File: src/rtl/vc_demux_pkg.sv
// Shared definitions for vc_demux: flit type codes, flit field positions and FSM states.
// Imported by vc_demux; the field macros are used wherever din is decoded.
`ifndef VC_DEMUX_PKG_SV
`define VC_DEMUX_PKG_SV

// Most-significant bit of the 2-bit type field and of the VC-id field.
`define VCD_TYPE_MSB(dw) ((dw) - 1)
`define VCD_ID_MSB(dw)   ((dw) - 3)

package vc_demux_pkg;

  localparam int         FLIT_TYPE_W = 2;

  localparam logic [1:0] FLIT_BODY   = 2'b00;
  localparam logic [1:0] FLIT_TAIL   = 2'b01;
  localparam logic [1:0] FLIT_HEAD   = 2'b10;
  localparam logic [1:0] FLIT_SINGLE = 2'b11;

  typedef enum logic [1:0] {
    ST_IDLE   = 2'd0,
    ST_PACKET = 2'd1,
    ST_DROP   = 2'd2
  } state_e;

endpackage

`endif

File: src/rtl/vc_out_reg.sv
// Single-entry valid/ready output register tagged with a VC index.
// The stored flit is broadcast; only the tagged VC sees valid.
module vc_out_reg #(
  parameter int VC         = 4,
  parameter int DATA_WIDTH = 32,
  parameter int VC_ID_W    = 2
) (
  input  logic                  clk,
  input  logic                  rst,
  input  logic                  i_load,
  input  logic [DATA_WIDTH-1:0] i_data,
  input  logic [VC_ID_W-1:0]    i_vc,
  input  logic [VC-1:0]         i_ready,
  output logic                  o_can_load,
  output logic [DATA_WIDTH-1:0] o_data,
  output logic [VC-1:0]         o_valid
);

  logic                  r_valid;
  logic [DATA_WIDTH-1:0] r_data;
  logic [VC_ID_W-1:0]    r_vc;
  logic [VC-1:0]         w_vc_onehot;
  logic                  w_drain;

  always_comb begin
    w_vc_onehot = '0;
    for (int v = 0; v < VC; v++) begin
      if (r_vc == VC_ID_W'(v)) w_vc_onehot[v] = 1'b1;
    end
  end

  assign o_valid    = r_valid ? w_vc_onehot : '0;
  assign w_drain    = |(o_valid & i_ready);
  // A drain and a load in the same cycle keep the stage full: full throughput.
  assign o_can_load = !r_valid || w_drain;
  assign o_data     = r_data;

  // NOTE: sequential state uses non-blocking (<=) so every register samples pre-edge values.
  always_ff @(posedge clk or posedge rst) begin
    if (rst) begin
      r_valid <= 1'b0;
      // NOTE: the data register is reset too, because doutVC must read zero out of reset.
      r_data  <= '0;
      r_vc    <= '0;
    end else if (i_load) begin
      r_valid <= 1'b1;
      r_data  <= i_data;
      r_vc    <= i_vc;
    end else if (w_drain) begin
      r_valid <= 1'b0;
    end
  end

endmodule

File: src/rtl/vc_demux.sv
// Steers flits from one valid/ready link into VC per-VC buffers, locking the head's VC until tail.
// Optional feature: define VC_DEMUX_STATS_EN to add flit_cnt / err_cnt statistics outputs.
module vc_demux
  import vc_demux_pkg::*;
#(
  parameter int VC         = 4,
  parameter int DATA_WIDTH = 32,
  parameter int VC_ID_W    = 2
) (
  input  logic                     clk,
  input  logic                     rst,
  input  logic [DATA_WIDTH-1:0]    din,
  input  logic                     din_valid,
  output logic                     din_ready,
  output logic [VC*DATA_WIDTH-1:0] doutVC,
  output logic [VC-1:0]            doutVC_valid,
  input  logic [VC-1:0]            doutVC_ready,
  output logic [VC-1:0]            VCPlaneSelector,
`ifdef VC_DEMUX_STATS_EN
  output logic [15:0]              flit_cnt,
  output logic [7:0]               err_cnt,
`endif
  output logic                     err
);

  localparam logic [VC_ID_W:0] VC_LIMIT = (VC_ID_W + 1)'(VC);

  state_e                r_state, w_state_nxt;
  logic [VC_ID_W-1:0]    r_lock_id, w_lock_id_nxt;
  logic [VC-1:0]         r_sel, w_sel_nxt;
  logic                  r_err;

  logic [FLIT_TYPE_W-1:0] w_type;
  logic [VC_ID_W-1:0]     w_id;
  logic                   w_id_ok;
  logic [VC-1:0]          w_id_onehot;
  logic                   w_accept;
  logic                   w_can_load;
  logic                   w_load;
  logic [VC_ID_W-1:0]     w_load_vc;
  logic                   w_drop_err;
  logic [DATA_WIDTH-1:0]  w_data;

  assign w_type    = din[`VCD_TYPE_MSB(DATA_WIDTH) -: FLIT_TYPE_W];
  assign w_id      = din[`VCD_ID_MSB(DATA_WIDTH) -: VC_ID_W];
  assign w_id_ok   = {1'b0, w_id} < VC_LIMIT;
  // din_ready depends only on the output stage, never on din_valid.
  assign din_ready = !rst && w_can_load;
  assign w_accept  = din_valid && din_ready;

  always_comb begin
    w_id_onehot = '0;
    for (int v = 0; v < VC; v++) begin
      if (w_id == VC_ID_W'(v)) w_id_onehot[v] = 1'b1;
    end
  end

  // NOTE: every always_comb output gets a default first, so no path can infer a latch.
  always_comb begin
    w_state_nxt   = r_state;
    w_lock_id_nxt = r_lock_id;
    w_sel_nxt     = r_sel;
    w_load        = 1'b0;
    w_load_vc     = r_lock_id;
    w_drop_err    = 1'b0;
    if (w_accept) begin
      unique case (r_state)
        ST_IDLE: begin
          if (w_type == FLIT_HEAD || w_type == FLIT_SINGLE) begin
            if (w_id_ok) begin
              w_load    = 1'b1;
              w_load_vc = w_id;
              if (w_type == FLIT_HEAD) begin
                w_lock_id_nxt = w_id;
                w_sel_nxt     = w_id_onehot;
                w_state_nxt   = ST_PACKET;
              end
            end else begin
              w_drop_err = 1'b1;
              // An out-of-range head poisons its whole packet up to the tail.
              if (w_type == FLIT_HEAD) w_state_nxt = ST_DROP;
            end
          end else begin
            w_drop_err = 1'b1;
          end
        end
        ST_PACKET: begin
          if (w_type == FLIT_BODY) begin
            w_load = 1'b1;
          end else if (w_type == FLIT_TAIL) begin
            w_load      = 1'b1;
            w_sel_nxt   = '0;
            w_state_nxt = ST_IDLE;
          end else begin
            w_drop_err = 1'b1;
          end
        end
        ST_DROP: begin
          if (w_type == FLIT_TAIL) w_state_nxt = ST_IDLE;
        end
        default: begin
          w_sel_nxt   = '0;
          w_state_nxt = ST_IDLE;
        end
      endcase
    end
  end

  always_ff @(posedge clk or posedge rst) begin
    if (rst) begin
      r_state   <= ST_IDLE;
      r_lock_id <= '0;
      r_sel     <= '0;
      r_err     <= 1'b0;
    end else begin
      r_state   <= w_state_nxt;
      r_lock_id <= w_lock_id_nxt;
      r_sel     <= w_sel_nxt;
      r_err     <= w_drop_err;
    end
  end

  assign VCPlaneSelector = r_sel;
  assign err             = r_err;

  vc_out_reg #(
    .VC         (VC),
    .DATA_WIDTH (DATA_WIDTH),
    .VC_ID_W    (VC_ID_W)
  ) u_out_reg (
    .clk        (clk),
    .rst        (rst),
    .i_load     (w_load),
    .i_data     (din),
    .i_vc       (w_load_vc),
    .i_ready    (doutVC_ready),
    .o_can_load (w_can_load),
    .o_data     (w_data),
    .o_valid    (doutVC_valid)
  );

  assign doutVC = {VC{w_data}};

`ifdef VC_DEMUX_STATS_EN
  logic [15:0] r_flit_cnt;
  logic [7:0]  r_err_cnt;

  always_ff @(posedge clk or posedge rst) begin
    if (rst) begin
      r_flit_cnt <= '0;
      r_err_cnt  <= '0;
    end else begin
      if (w_load) r_flit_cnt <= r_flit_cnt + 16'd1;
      if (w_drop_err && r_err_cnt != 8'hFF) r_err_cnt <= r_err_cnt + 8'd1;
    end
  end

  assign flit_cnt = r_flit_cnt;
  assign err_cnt  = r_err_cnt;
`endif

endmodule

File: config.mk
export PLATFORM = asap7
export DESIGN_NAME = vc_demux
export DESIGN_NICKNAME = d
export VERILOG_FILES = /design/src/rtl/vc_demux_pkg.sv /design/src/rtl/vc_out_reg.sv /design/src/rtl/vc_demux.sv
export SDC_FILE = /design/constraint.sdc
export NUM_CORES = 1
export LEC_CHECK = 0
export BUFFER_PORTS_ARGS = -buffer_cell BUFx2_ASAP7_75t_R
export CELL_PAD_IN_SITES_DETAIL_PLACEMENT = 0
export CELL_PAD_IN_SITES_GLOBAL_PLACEMENT = 1
export CORE_ASPECT_RATIO = 1.1
export CORE_MARGIN = 1
export CORE_UTILIZATION = 35
export CORNER = BC
export CTS_BUF_LIST = BUFx4_ASAP7_75t_R
export CTS_CLUSTER_DIAMETER = 30
export DETAILED_ROUTE_END_ITERATION = 16
export GPL_TIMING_DRIVEN = 1
export PLACE_DENSITY_LB_ADDON = 0.25
export SKIP_LAST_GASP = 1
export SLEW_MARGIN = 20
export SYNTH_ARGS = -nofsm -noshare
export SYNTH_HDL_FRONTEND = slang
export SYNTH_SLANG_ARGS = --single-unit
File: constraint.sdc
# times in ps, capacitances in fF
create_clock -name clk -period 250 [get_ports clk]
set_input_delay 12.5 -clock clk [delete_from_list [all_inputs] [get_ports clk]]
set_output_delay 12.5 -clock clk [all_outputs]
set_load 5 [all_outputs]
Yosys cells after proc, flatten, opt, wreduce, memory -nomap -nowiden
Index checks and enable logic that the tools add are counted.

storage, ports and cells
  bits in registers = 44
  bits in latches = 0
  RAM bits = 0
  bits in read-only memories = 0
  input port bits = 39
  output and inout bits = 138
  logic and storage cells = 73
  memories kept = 0

cells by class
  $add $sub $neg = 0
  multiply operators = 0
  div/mod/pow operators = 0
  magnitude comparators = 0
  eq/ne operators = 15
  shift-type cells = 0
  mux-type cells = 34
  bitwise logic cells = 2
  reductions and logical operators = 15

operators with widths
  operator                                                                number
  4-bit 2-to-1 mux                                                        5
  1-bit 2-to-1 mux                                                        18
  2-bit equality test (second input constant)                             7
  2-bit 2-to-1 mux                                                        7
  4-bit one-hot mux with 3 select lines                                   1
  2-bit by 1-bit equality test with 1-bit output (second input constant)  4
  2-bit logical NOT                                                       4
  2-bit inequality test (second input constant)                           4
  4-bit AND reduction                                                     2
  2-bit one-hot mux with 3 select lines                                   1
  6-bit AND reduction                                                     1
  4-bit bitwise AND                                                       1
  1-bit one-hot mux with 2 select lines                                   2
  4-bit OR reduction                                                      1
  1-bit logical AND                                                       2
  1-bit logical NOT                                                       2
  1-bit logical OR                                                        2
  2-bit nonzero test                                                      1
  1-bit inverter                                                          1

Logic depth before layout (Yosys ltp)
Gate-level depths: netlist of run 1.

  word-level depth = 10
  gate-level depth with buffers = 9
  gate-level depth less buffers = 5

Cells and area by module
From an unflattened synthesis of run 1, not the netlist that was laid out.

second synthesis, totals
  cells, all modules = 313
  area, all modules = 37.923 µm²

by module, submodules not included
  module      instances  cells each  area an instance (µm²)  sequential area each (µm²)
  vc_out_reg  1          162         23.678                  13.268
  vc_demux    1          151         14.245                  3.033

Worst setup path after synthesis of run 1
No wires, ideal clock.

  path type = input-to-reg
  from = input rst
  to = register u_out_reg.r_data[30] (netlist: u_out_reg.o_data[30])
  setup time = 14.7 ps
  arrival time = 225.3 ps
  required time = 235.3 ps
  slack = 9.9 ps
  stages on the path = 7
  path buffers = 2
  path through = INVx1 -> NAND2x1 -> AO211x2 -> BUFx6f -> BUFx6f -> OR3x1 -> OA21x2

on the way
  word-level cells in the longest chain between the ends = 4

RTL lines
  item                                line              RTL
  start, declared                     vc_demux.sv:11    input logic rst,
  1-bit logical NOT (no source line)  -
  1-bit logical AND                   vc_demux.sv:48    assign din_ready = !rst && w_can_load;
  1-bit logical AND                   vc_demux.sv:49    assign w_accept = din_valid && din_ready;
  1-bit 2-to-1 mux                    vc_demux.sv:66    if (w_accept) begin
  end signal, assigned                vc_out_reg.sv:47  r_data <= i_data;
  end, declared                       vc_out_reg.sv:20  logic [DATA_WIDTH-1:0] r_data;

Every way passes these cells.
A chain may end at the register's enable or synchronous reset.

Worst setup path in the final report of run 1
  from = register u_out_reg.r_vc[0]
  to = output din_ready

on the way
  word-level cells in the longest chain between the ends = 7
  elaborated cells on any way between the ends = 13
  classes of those cells = 3 x eq/ne; 5 x mux; 1 x bitwise; 4 x reduce/logical

RTL lines
  item                                                                          line              RTL
  start, declared                                                               vc_out_reg.sv:21  logic [VC_ID_W-1:0] r_vc;
  start signal, assigned                                                        vc_out_reg.sv:48  r_vc <= i_vc;
  2-bit by 1-bit equality test with 1-bit output, or another cell as far along  vc_out_reg.sv:28  if (r_vc == VC_ID_W'(v)) w_vc_onehot[v] = 1'b1;
  1-bit 2-to-1 mux                                                              vc_out_reg.sv:28
  4-bit 2-to-1 mux *                                                            vc_out_reg.sv:32  assign o_valid = r_valid ? w_vc_onehot : '0;
  4-bit bitwise AND *                                                           vc_out_reg.sv:33  assign w_drain = |(o_valid & i_ready);
  4-bit OR reduction *                                                          vc_out_reg.sv:33
  1-bit logical OR *                                                            vc_out_reg.sv:35  assign o_can_load = !r_valid || w_drain;
  1-bit logical AND *                                                           vc_demux.sv:48
  end, declared                                                                 vc_demux.sv:14    output logic din_ready,

Every way passes the cells marked *; elsewhere a longest branch is shown, timed or not.

==> results_dict.tcl, run 1 <==
set metrics [dict create \
    yosys_warnings 1 \
    dieHeight_um 13.40 \
    crit_arrival_ps 230 \
    cts_sinks 43 \
    core_um2 114.2 \
    internal_power_uw 923.3 \
    start_util 0.3619 \
    die_x_um 12.36 \
    ant_nets 0 \
    grt_remaining_overflow 0 \
    track_usage 0.07019 \
    place_inst 532 \
    yosysSeqAreaShare 0.3945 \
    status "complete, no violations" \
    synth_area_per_cell_um2 0.1219 \
    r2r_start "u_out_reg.r_vc[0]" \
    start_kind "flip-flop" \
    irDropWorstVdd_uv 11480 \
    synth.area.top_cells "DFFASRHQNx1, BUFx2, OA21x2, OR3x1, INVx1" \
    cts_made_buffers 5 \
    cp_slowest_cell "DFFASRHQNx1" \
    cts_tree "built" \
    finClkSkew_ps 2.480 \
    fmax_mhz 4131 \
    worst-path-max-fanout 8 \
    finalSetupViolations 0 \
    ctsRootBufferMaster "BUFx4" \
    grt_pass1_wl_um 1498 \
    grt_max_degree 45 \
    critPathTopFamily "flip-flops" \
    hp-class "in2reg" \
    rsz0062_at_grt "false" \
    cts_buffer_depth 2 \
    hold_viol_final 0 \
    avgRoutedWirePerCell_um 1.708 \
    critPathRequiredTime_ps 238 \
    pwr-share-comb 0.698 \
    grt_pass1_vias 3173 \
    wl_um 975 \
    critPathBufInv 1 \
    drc_errors 0 \
    numPortBuffers 176 \
    max_cap_viol_count 0 \
    initialDrtViolationCount 56 \
    antenna_cells 0 \
    p_leak_uw 0.02610 \
    ys_types 29 \
    worstMarginPinSlew_ps 102.2 \
    pwr_density_cell_mw_per_mm2 37180 \
    synth_top_area_share 0.3945 \
    synthCells 339 \
    ys.flop_type "DFFASRHQNx1" \
    holdPathEnd "VCPlaneSelector[1]" \
    nets 527 \
    clkTransAtPathRegs_ps 19 \
    seq_power_share 0.230 \
    synthToLayoutAreaGrowth_pct 28.51 \
    dr.pass1.iters 4 \
    rows 41 \
    vias 3274 \
    synth.most_common_cell "BUFx2" \
    synth_common_cells "BUFx2, INVx1, DFFASRHQNx1" \
    r2r_cells 5 \
    clkPwrFrac 0.072 \
    io_pins 177 \
    postCtsSetupBuffers 0 \
    path_cells "NOR2x2, OA211x2, AOI21x1, AND2x2, BUFx2" \
    r2r-end "u_out_reg.o_data[12]" \
    dp_hpwl_um 747.1 \
    die-area_um2 165.5 \
    post-route-period-util 0.9682 \
    final_cells 571 \
    tns_ps 0 \
    rrSetupSlack_ps 26 \
    insertion_delay_ps 43 \
    sw_frac_of_total 0.5323 \
    htreeDepth 2 \
    period_needed_ps 242.0 \
    synth_top_area_cell "DFFASRHQNx1" \
    ys_seq_elements 43 \
    endpoint_kind "output pin" \
    syn_area_um2 41.32 \
    drive_gt1_frac 0.5665 \
    hold_depth 4 \
    crit_start "u_out_reg.r_vc[0]" \
    viasPerCell 5.734 \
    place_congestion 0.5132 \
    switchingPower_uw 1051 \
    max_stage_delay_ps 65 \
    hold_start "din[28]" \
    async_flop_share 1.000 \
    maxSlewHeadroom 0.6805 \
    crit_type "reg2out" \
    drv_slew 0 \
]
## routing by layer
metal  part of all wire  wire, um  GRT usage  up-vias
M1                    -         -          -     1253
M3                 0.45       436     0.1333      238
M4                 0.11       106    0.02979      100
M2                 0.36       353     0.1451     1683
M6                    0         0          0        0
M5                0.080        78    0.03904        0
M7                    0         0          0        -
## cell usage in the layout, fill, tap and decap left out
cell / n
OAI21x1: 1
AO21x1: 2
BUFx4: 5
OR5x1: 1
OR3x1: 33
AO221x1: 3
NAND2x1: 4
AND2x2: 7
OA211x2: 4
AND4x1: 1
NOR2x2: 2
INVx4: 1
XOR2x2: 1
OA22x2: 1
BUFx3: 6
OAI22x1: 5
AND5x1: 1
AO211x2: 3
AND3x1: 9
DFFASRHQNx1: 43
AOI221x1: 1
AOI21x1: 5
AOI211x1: 2
TIEHIx1: 43
AOI22x1: 1
INVx1: 50
OA21x2: 38
BUFx2: 207
INVx2: 2
NOR2x1: 4
OR4x1: 3
## worst min-delay path, cell delays in order
cell and delay (ps):
BUFx2 14, AND3x1 13, OAI22x1 10, AOI21x1 7
## repair_timing
action                                 4_1_cts  5_1_grt
hold buffers                                31        0
gates resized for setup                      0        0
endpoints found under the hold margin       30        0
## metrics by stage
step	total power (uW)	util	setup WS, ps	hold WS (ps)	cell area, um2
final	1974	0.4651	7.954	1.803	53.10
after global routing	2040	0.4651	1.202	0.3312	53.10
after global placement	1839	0.4390	30.54	32.36	50.13
after floorplan	1672	-	9.927	27.21	43.16
after detailed placement	1842	0.4390	28.81	32.42	50.13
after CTS	1992	0.4651	7.563	0.1264	53.10
## final cells by class
class,instances,area (um2)
clock inverters,3,0.2041
repair buffers,213,15.62
fillers,637,61.08
flip-flops and latches,43,16.30
tie cells,43,1.881
well taps,82,2.391
clock buffers,5,0.5103
inverters,50,2.187
multi-input cells,132,14.01
## sequential cells by signal, summed over array words and instances, names as in the netlist
signal	cells
VCPlaneSelector	4
err	1
r_lock_id	2
r_state	1
u_out_reg.o_data	32
u_out_reg.r_valid	1
u_out_reg.r_vc	2
## worst max-delay path by stage
stage | cells past startpoint | slack (ps) | to
after global placement | 5 | 31 | u_out_reg.o_data[24]
after CTS | 5 | 8 | din_ready
final | 5 | 8 | din_ready
after detailed placement | 5 | 29 | u_out_reg.o_data[6]
after global routing | 5 | 1 | din_ready
after floorplan | 7 | 10 | u_out_reg.o_data[30]
## cell families (layout without fill, tap and decap cells)
family	after synthesis	count (layout)	synth area share
xor+xnor	1	1	0.003881
compound gates	66	66	0.1920
simple gates	65	65	0.1433
flops	43	43	0.3945
buf+inv	163	271	0.2653
other cells	1	43	0.001059
## power groups by stage
| stage | logic (uW) | registers (uW) | clock network (uW) |
|---|---|---|---|
| after floorplan | 1220 | 448 | 0 |
| after global placement | 1380 | 461 | 0 |
| after detailed placement | 1380 | 462 | 0 |
| after CTS | 1390 | 454 | 145 |
| after global routing | 1430 | 459 | 153 |
| final | 1380 | 454 | 143 |
Power figures use the tool's default switching activity.
==> run 2: changes to the inputs <==
--- a/config.mk
+++ b/config.mk
@@ -9,7 +9,7 @@
 export CELL_PAD_IN_SITES_DETAIL_PLACEMENT = 0
 export CELL_PAD_IN_SITES_GLOBAL_PLACEMENT = 1
 export CORE_ASPECT_RATIO = 1.1
-export CORE_MARGIN = 1
+export CORE_MARGIN = 2
 export CORE_UTILIZATION = 35
 export CORNER = BC
 export CTS_BUF_LIST = BUFx4_ASAP7_75t_R
==> results_dict.tcl, run 2 (same netlist as run 1, synthesis figures left out) <==
set metrics [dict create \
    status "complete, no violations" \
    cts_buffer_depth 2 \
    period_needed_ps 241.5 \
    cts_sinks 43 \
    crit_type "reg2out" \
    max_cap_viol_count 0 \
    dieHeight_um 15.40 \
    tns_ps 0 \
    fin_hold_ws_ps 1.023 \
    dp_hpwl_um 931.5 \
    final_util 0.4684 \
    wl_um 1161 \
    finClkSkew_ps 2.745 \
    place_inst 532 \
    vias 3381 \
    post-route-period-util 0.9659 \
    rrSetupSlack_ps 21 \
    rsz0062_at_grt "false" \
    grt_remaining_overflow 0 \
    holdPathEnd "u_out_reg.o_data[29]" \
    core_um2 113.6 \
    mostFrequentLayoutCells "BUFx2, INVx1, DFFASRHQNx1, TIEHIx1, OA21x2" \
    drv_slew 0 \
    dr.pass1.iters 2 \
    final_cells 572 \
    clkTransAtPathRegs_ps 20 \
    place_congestion 0.5101 \
    hp-class "in2reg" \
    start_kind "flip-flop" \
    die_x_um 14.36 \
    avgRoutedWirePerCell_um 2.030 \
    drc_errors 0 \
    total_power_uw 1995 \
    synthToLayoutAreaGrowth_pct 28.76 \
    p_leak_uw 0.02622 \
    worst-path-max-fanout 8 \
    postCtsSetupBuffers 0 \
    crit_arrival_ps 229 \
    htreeDepth 2 \
    antenna_cells 0 \
    largest_reg_flops 32 \
    pwr_density_cell_mw_per_mm2 37490 \
    grt_max_degree 45 \
    r2r_cells 5 \
    endpoint_kind "output pin" \
    grt_pass1_wl_um 1765 \
    hold_viol_final 0 \
    io_pins 177 \
    critPathRequiredTime_ps 238 \
    numPortBuffers 176 \
    r2r_start "u_out_reg.r_vc[0]" \
    ant_nets 0 \
    cts_made_buffers 5 \
    start_util 0.3638 \
    rows 41 \
    fillers 661 \
    hold_depth 3 \
    irDropWorstVdd_uv 12070 \
    worstMarginPinSlew_ps 98.83 \
    grt_pass1_vias 3069 \
    maxSlewHeadroom 0.6912 \
    die-area_um2 221.1 \
    viasPerCell 5.911 \
    track_usage 0.06086 \
    insertion_delay_ps 43 \
    ctsRootBufferMaster "BUFx4" \
    drive_gt1_frac 0.5673 \
    initialDrtViolationCount 77 \
    r2r-end "u_out_reg.o_data[30]" \
    cts_tree "built" \
    finalSetupViolations 0 \
    hold_start "din[29]" \
    layout_commonest_cell "BUFx2" \
    nets 528 \
    fmax_mhz 4141 \
]
run 2: cell count changes in the layout (fill, tap and decap cells not counted):
cell | previous run | this run
BUFx2 | 207 | 208
INVx2 | 2 | 1
INVx3 | 0 | 1
INVx4 | 1 | 0
INVx5 | 0 | 1
run 2: how the worst max path moves through the flow:
stage,start,endpoint,slack [ps],cells after the start
global route,u_out_reg.r_vc[0],din_ready,1,5
CTS,u_out_reg.r_vc[0],din_ready,8,5
global placement,u_out_reg.r_vc[0],u_out_reg.o_data[25],30,5
finish,u_out_reg.r_vc[0],din_ready,9,5
floorplan,rst,u_out_reg.o_data[30],10,7
detailed placement,u_out_reg.r_vc[0],u_out_reg.o_data[3],29,5
run 2: per-layer routing:
metal	GRT usage	routed length [um]	part of all wire	vias up
M4	0.03678	147	0.13	86
M6	0	0	0	0
M5	0.02119	65	0.056	0
M7	0	0	0	-
M1	-	-	-	1255
M2	0.1289	443	0.38	1782
M3	0.1129	505	0.43	258
run 2: where the power goes:
| part | internal, uW | switching, uW |
|---|---|---|
| logic | 469 | 924 |
| clock network | 55.0 | 92.4 |
| registers | 402 | 52.1 |
run 2: cell type report:
cell class                      count  area (um2)  area share
Tap cell                           82       2.391     0.04494
Inverter                           50       2.187     0.04111
Multi-Input combinational cell    132       14.01      0.2634
Clock buffer                        5      0.5103    0.009592
Clock inverter                      3      0.2333    0.004385
Tie cell                           43       1.881     0.03535
Sequential cell                    43       16.30      0.3064
Timing Repair Buffer              214       15.69      0.2949
run 2: critical path: stages (launching register included):
cell	delay, ps
DFFASRHQNx1	64
NOR2x2	15
OA211x2	36
AOI21x1	28
AND2x2	22
BUFx2	19
run 2: what timing repair did:
action,4_1_cts,5_1_grt
endpoints found under the hold margin,30,0
hold buffers,32,0
gates resized for setup,0,0
run 2: metrics by stage:
stage | setup slack [ps] | cell area, um2
final | 8.521 | 53.20
after global routing | 1.194 | 53.20
after detailed placement | 28.52 | 50.13
after floorplan | 9.927 | 43.16
after CTS | 8.153 | 53.20
after global placement | 30.32 | 50.13
==> run 3: changes to the inputs <==
--- a/config.mk
+++ b/config.mk
@@ -10,7 +10,7 @@
 export CELL_PAD_IN_SITES_GLOBAL_PLACEMENT = 1
 export CORE_ASPECT_RATIO = 1.1
 export CORE_MARGIN = 2
-export CORE_UTILIZATION = 35
+export CORE_UTILIZATION = 32
 export CORNER = BC
 export CTS_BUF_LIST = BUFx4_ASAP7_75t_R
 export CTS_CLUSTER_DIAMETER = 30
==> results_dict.tcl, run 3 (same netlist as run 1, synthesis figures left out) <==
set metrics [dict create \
    maxSlewHeadroom 0.7025 \
    crit_type "reg2out" \
    ctsRootBufferMaster "BUFx4" \
    endpoint_kind "output pin" \
    drc_errors 0 \
    r2r-end "u_out_reg.o_data[30]" \
    crit_arrival_ps 221 \
    critPathTopFamily "compound AO/OA/AOI/OAI gates" \
    dp_hpwl_um 940.6 \
    period_needed_ps 233.5 \
    post-route-period-util 0.9339 \
    track_usage 0.05861 \
    ctsResizeCount 0 \
    avgRoutedWirePerCell_um 2.031 \
    dieHeight_um 15.92 \
    htreeDepth 2 \
    hold_depth 3 \
    drive_gt1_frac 0.5709 \
    grt_pass1_wl_um 1796 \
    p_leak_uw 0.02649 \
    multiInputGateArea_um2 14.01 \
    hold_viol_final 0 \
    grt_max_degree 32 \
    pwr_density_cell_mw_per_mm2 37380 \
    placed_area_um2 50.24 \
    rsz0062_at_grt "false" \
    hold_start "din_valid" \
    rows 43 \
    fillers 670 \
    wl_m2_um 485 \
    die_x_um 14.83 \
    nets 532 \
    holdPathEnd "err" \
    largest_reg_flops 32 \
    dr_wl_m3_um 490 \
    start_kind "flip-flop" \
    grt_pass1_vias 3050 \
    irDropWorstVdd_uv 11920 \
    cts_sinks 43 \
    ant_nets 0 \
    worst-path-max-fanout 7 \
    grt_remaining_overflow 0 \
    die-area_um2 236.1 \
    cts_tree "built" \
    antenna_cells 0 \
    rrSetupSlack_ps 32 \
    vias 3285 \
    cts_made_buffers 5 \
    max_stage_delay_ps 59 \
    tns_ps 0 \
    cp_slowest_cell "DFFASRHQNx1" \
    wl_um 1178 \
    io_pins 177 \
    r2r_cells 5 \
    m4_length_um 130 \
    path_cells "NOR2x1, AO21x1, AOI21x1, AND2x2, BUFx2" \
    seqCellArea_um2 16.30 \
    clkTransAtPathRegs_ps 20 \
    critPathBufInv 1 \
    start_util 0.3312 \
    hp-class "in2reg" \
    initialDrtViolationCount 36 \
    finClkSkew_ps 2.952 \
    finalSetupViolations 0 \
    numPortBuffers 176 \
    fmax_mhz 4283 \
    layout_commonest_cell "BUFx2" \
    worstMarginPinSlew_ps 95.21 \
    dr.pass1.iters 4 \
    critPathRequiredTime_ps 238 \
    r2r_start "u_out_reg.r_vc[1]" \
    drv_slew 0 \
    place_congestion 0.5088 \
    insertion_delay_ps 43 \
    cts_buffer_depth 2 \
    status "complete, no violations" \
    fin_area_um2 53.70 \
    mostFrequentLayoutCells "BUFx2, INVx1, DFFASRHQNx1, TIEHIx1, OA21x2" \
    core_um2 124.8 \
    viasPerCell 5.664 \
    synthToLayoutAreaGrowth_pct 29.96 \
    max_cap_viol_count 0 \
]
[run 3: cell count changes in the layout (fill, tap and decap cells not counted)]
cell    before  now
BUFx3        6    8
BUFx2      208  209
BUFx4        5    6
BUFx6f       0    1
INVx2        1    2
INVx3        1    0
INVx5        1    0
[run 3: how the worst max path moves through the flow]
stage | start | endpoint | slack (ps) | cells after the start
after floorplan | rst | u_out_reg.o_data[30] | 10 | 7
after global placement | u_out_reg.r_vc[1] | u_out_reg.o_data[29] | 21 | 5
after detailed placement | u_out_reg.r_vc[1] | u_out_reg.o_data[28] | 16 | 5
after CTS | u_out_reg.r_vc[0] | din_ready | 3 | 5
after global routing | u_out_reg.r_vc[1] | din_ready | 8 | 5
final | u_out_reg.r_vc[1] | din_ready | 17 | 5
[run 3: area by class of cell]
| type | instances | share of cell area |
|---|---|---|
| Clock buffer | 6 | 0.01140 |
| Clock inverter | 2 | 0.002172 |
| Inverter | 50 | 0.04073 |
| Multi-Input combinational cell | 132 | 0.2609 |
| Sequential cell | 43 | 0.3036 |
| Tap cell | 86 | 0.04670 |
| Tie cell | 43 | 0.03503 |
| Timing Repair Buffer | 218 | 0.2995 |
[run 3: worst register-to-register path: cells and delay by family, from the launching register on]
family,cells,stage delay (ps)
AOI/OAI and AO/OA,3,97
DFF,1,59
and+or+nand+nor,2,50
[run 3: what timing repair did]
item	4_1_cts	5_1_grt
setup endpoints to repair	1	1
endpoints found under the hold margin	36	3
hold buffers	31	2
setup buffers	1	2
[run 3: per-stage QoR]
| step | power [uW] | hold slack [ps] | utilization | worst slack (ps) | cells |
|---|---|---|---|---|---|
| after floorplan | 1672 | 27.21 | - | 9.927 | 381 |
| after global placement | 1859 | 32.05 | 0.4027 | 21.31 | 536 |
| after detailed placement | 1863 | 31.89 | 0.4027 | 16.28 | 536 |
| after CTS | 2020 | 0.1551 | 0.4274 | 2.758 | 576 |
| after global routing | 2082 | 0.4744 | 0.4304 | 7.962 | 580 |
| final | 2007 | 0.7578 | 0.4304 | 16.52 | 580 |
[run 3: routing by layer]
layer | GRT usage | part of all wire
M3 | 0.1043 | 0.42
M4 | 0.03546 | 0.11
M5 | 0.01960 | 0.062
M6 | 0 | 0
M7 | 0 | 0
M2 | 0.1290 | 0.41
[run 3: power by group]
group	switching (uW)	internal (uW)	leakage [uW]
logic	936	479	0.0208
registers	43.7	402	0.00516
clock network	85.7	60.2	0.000522
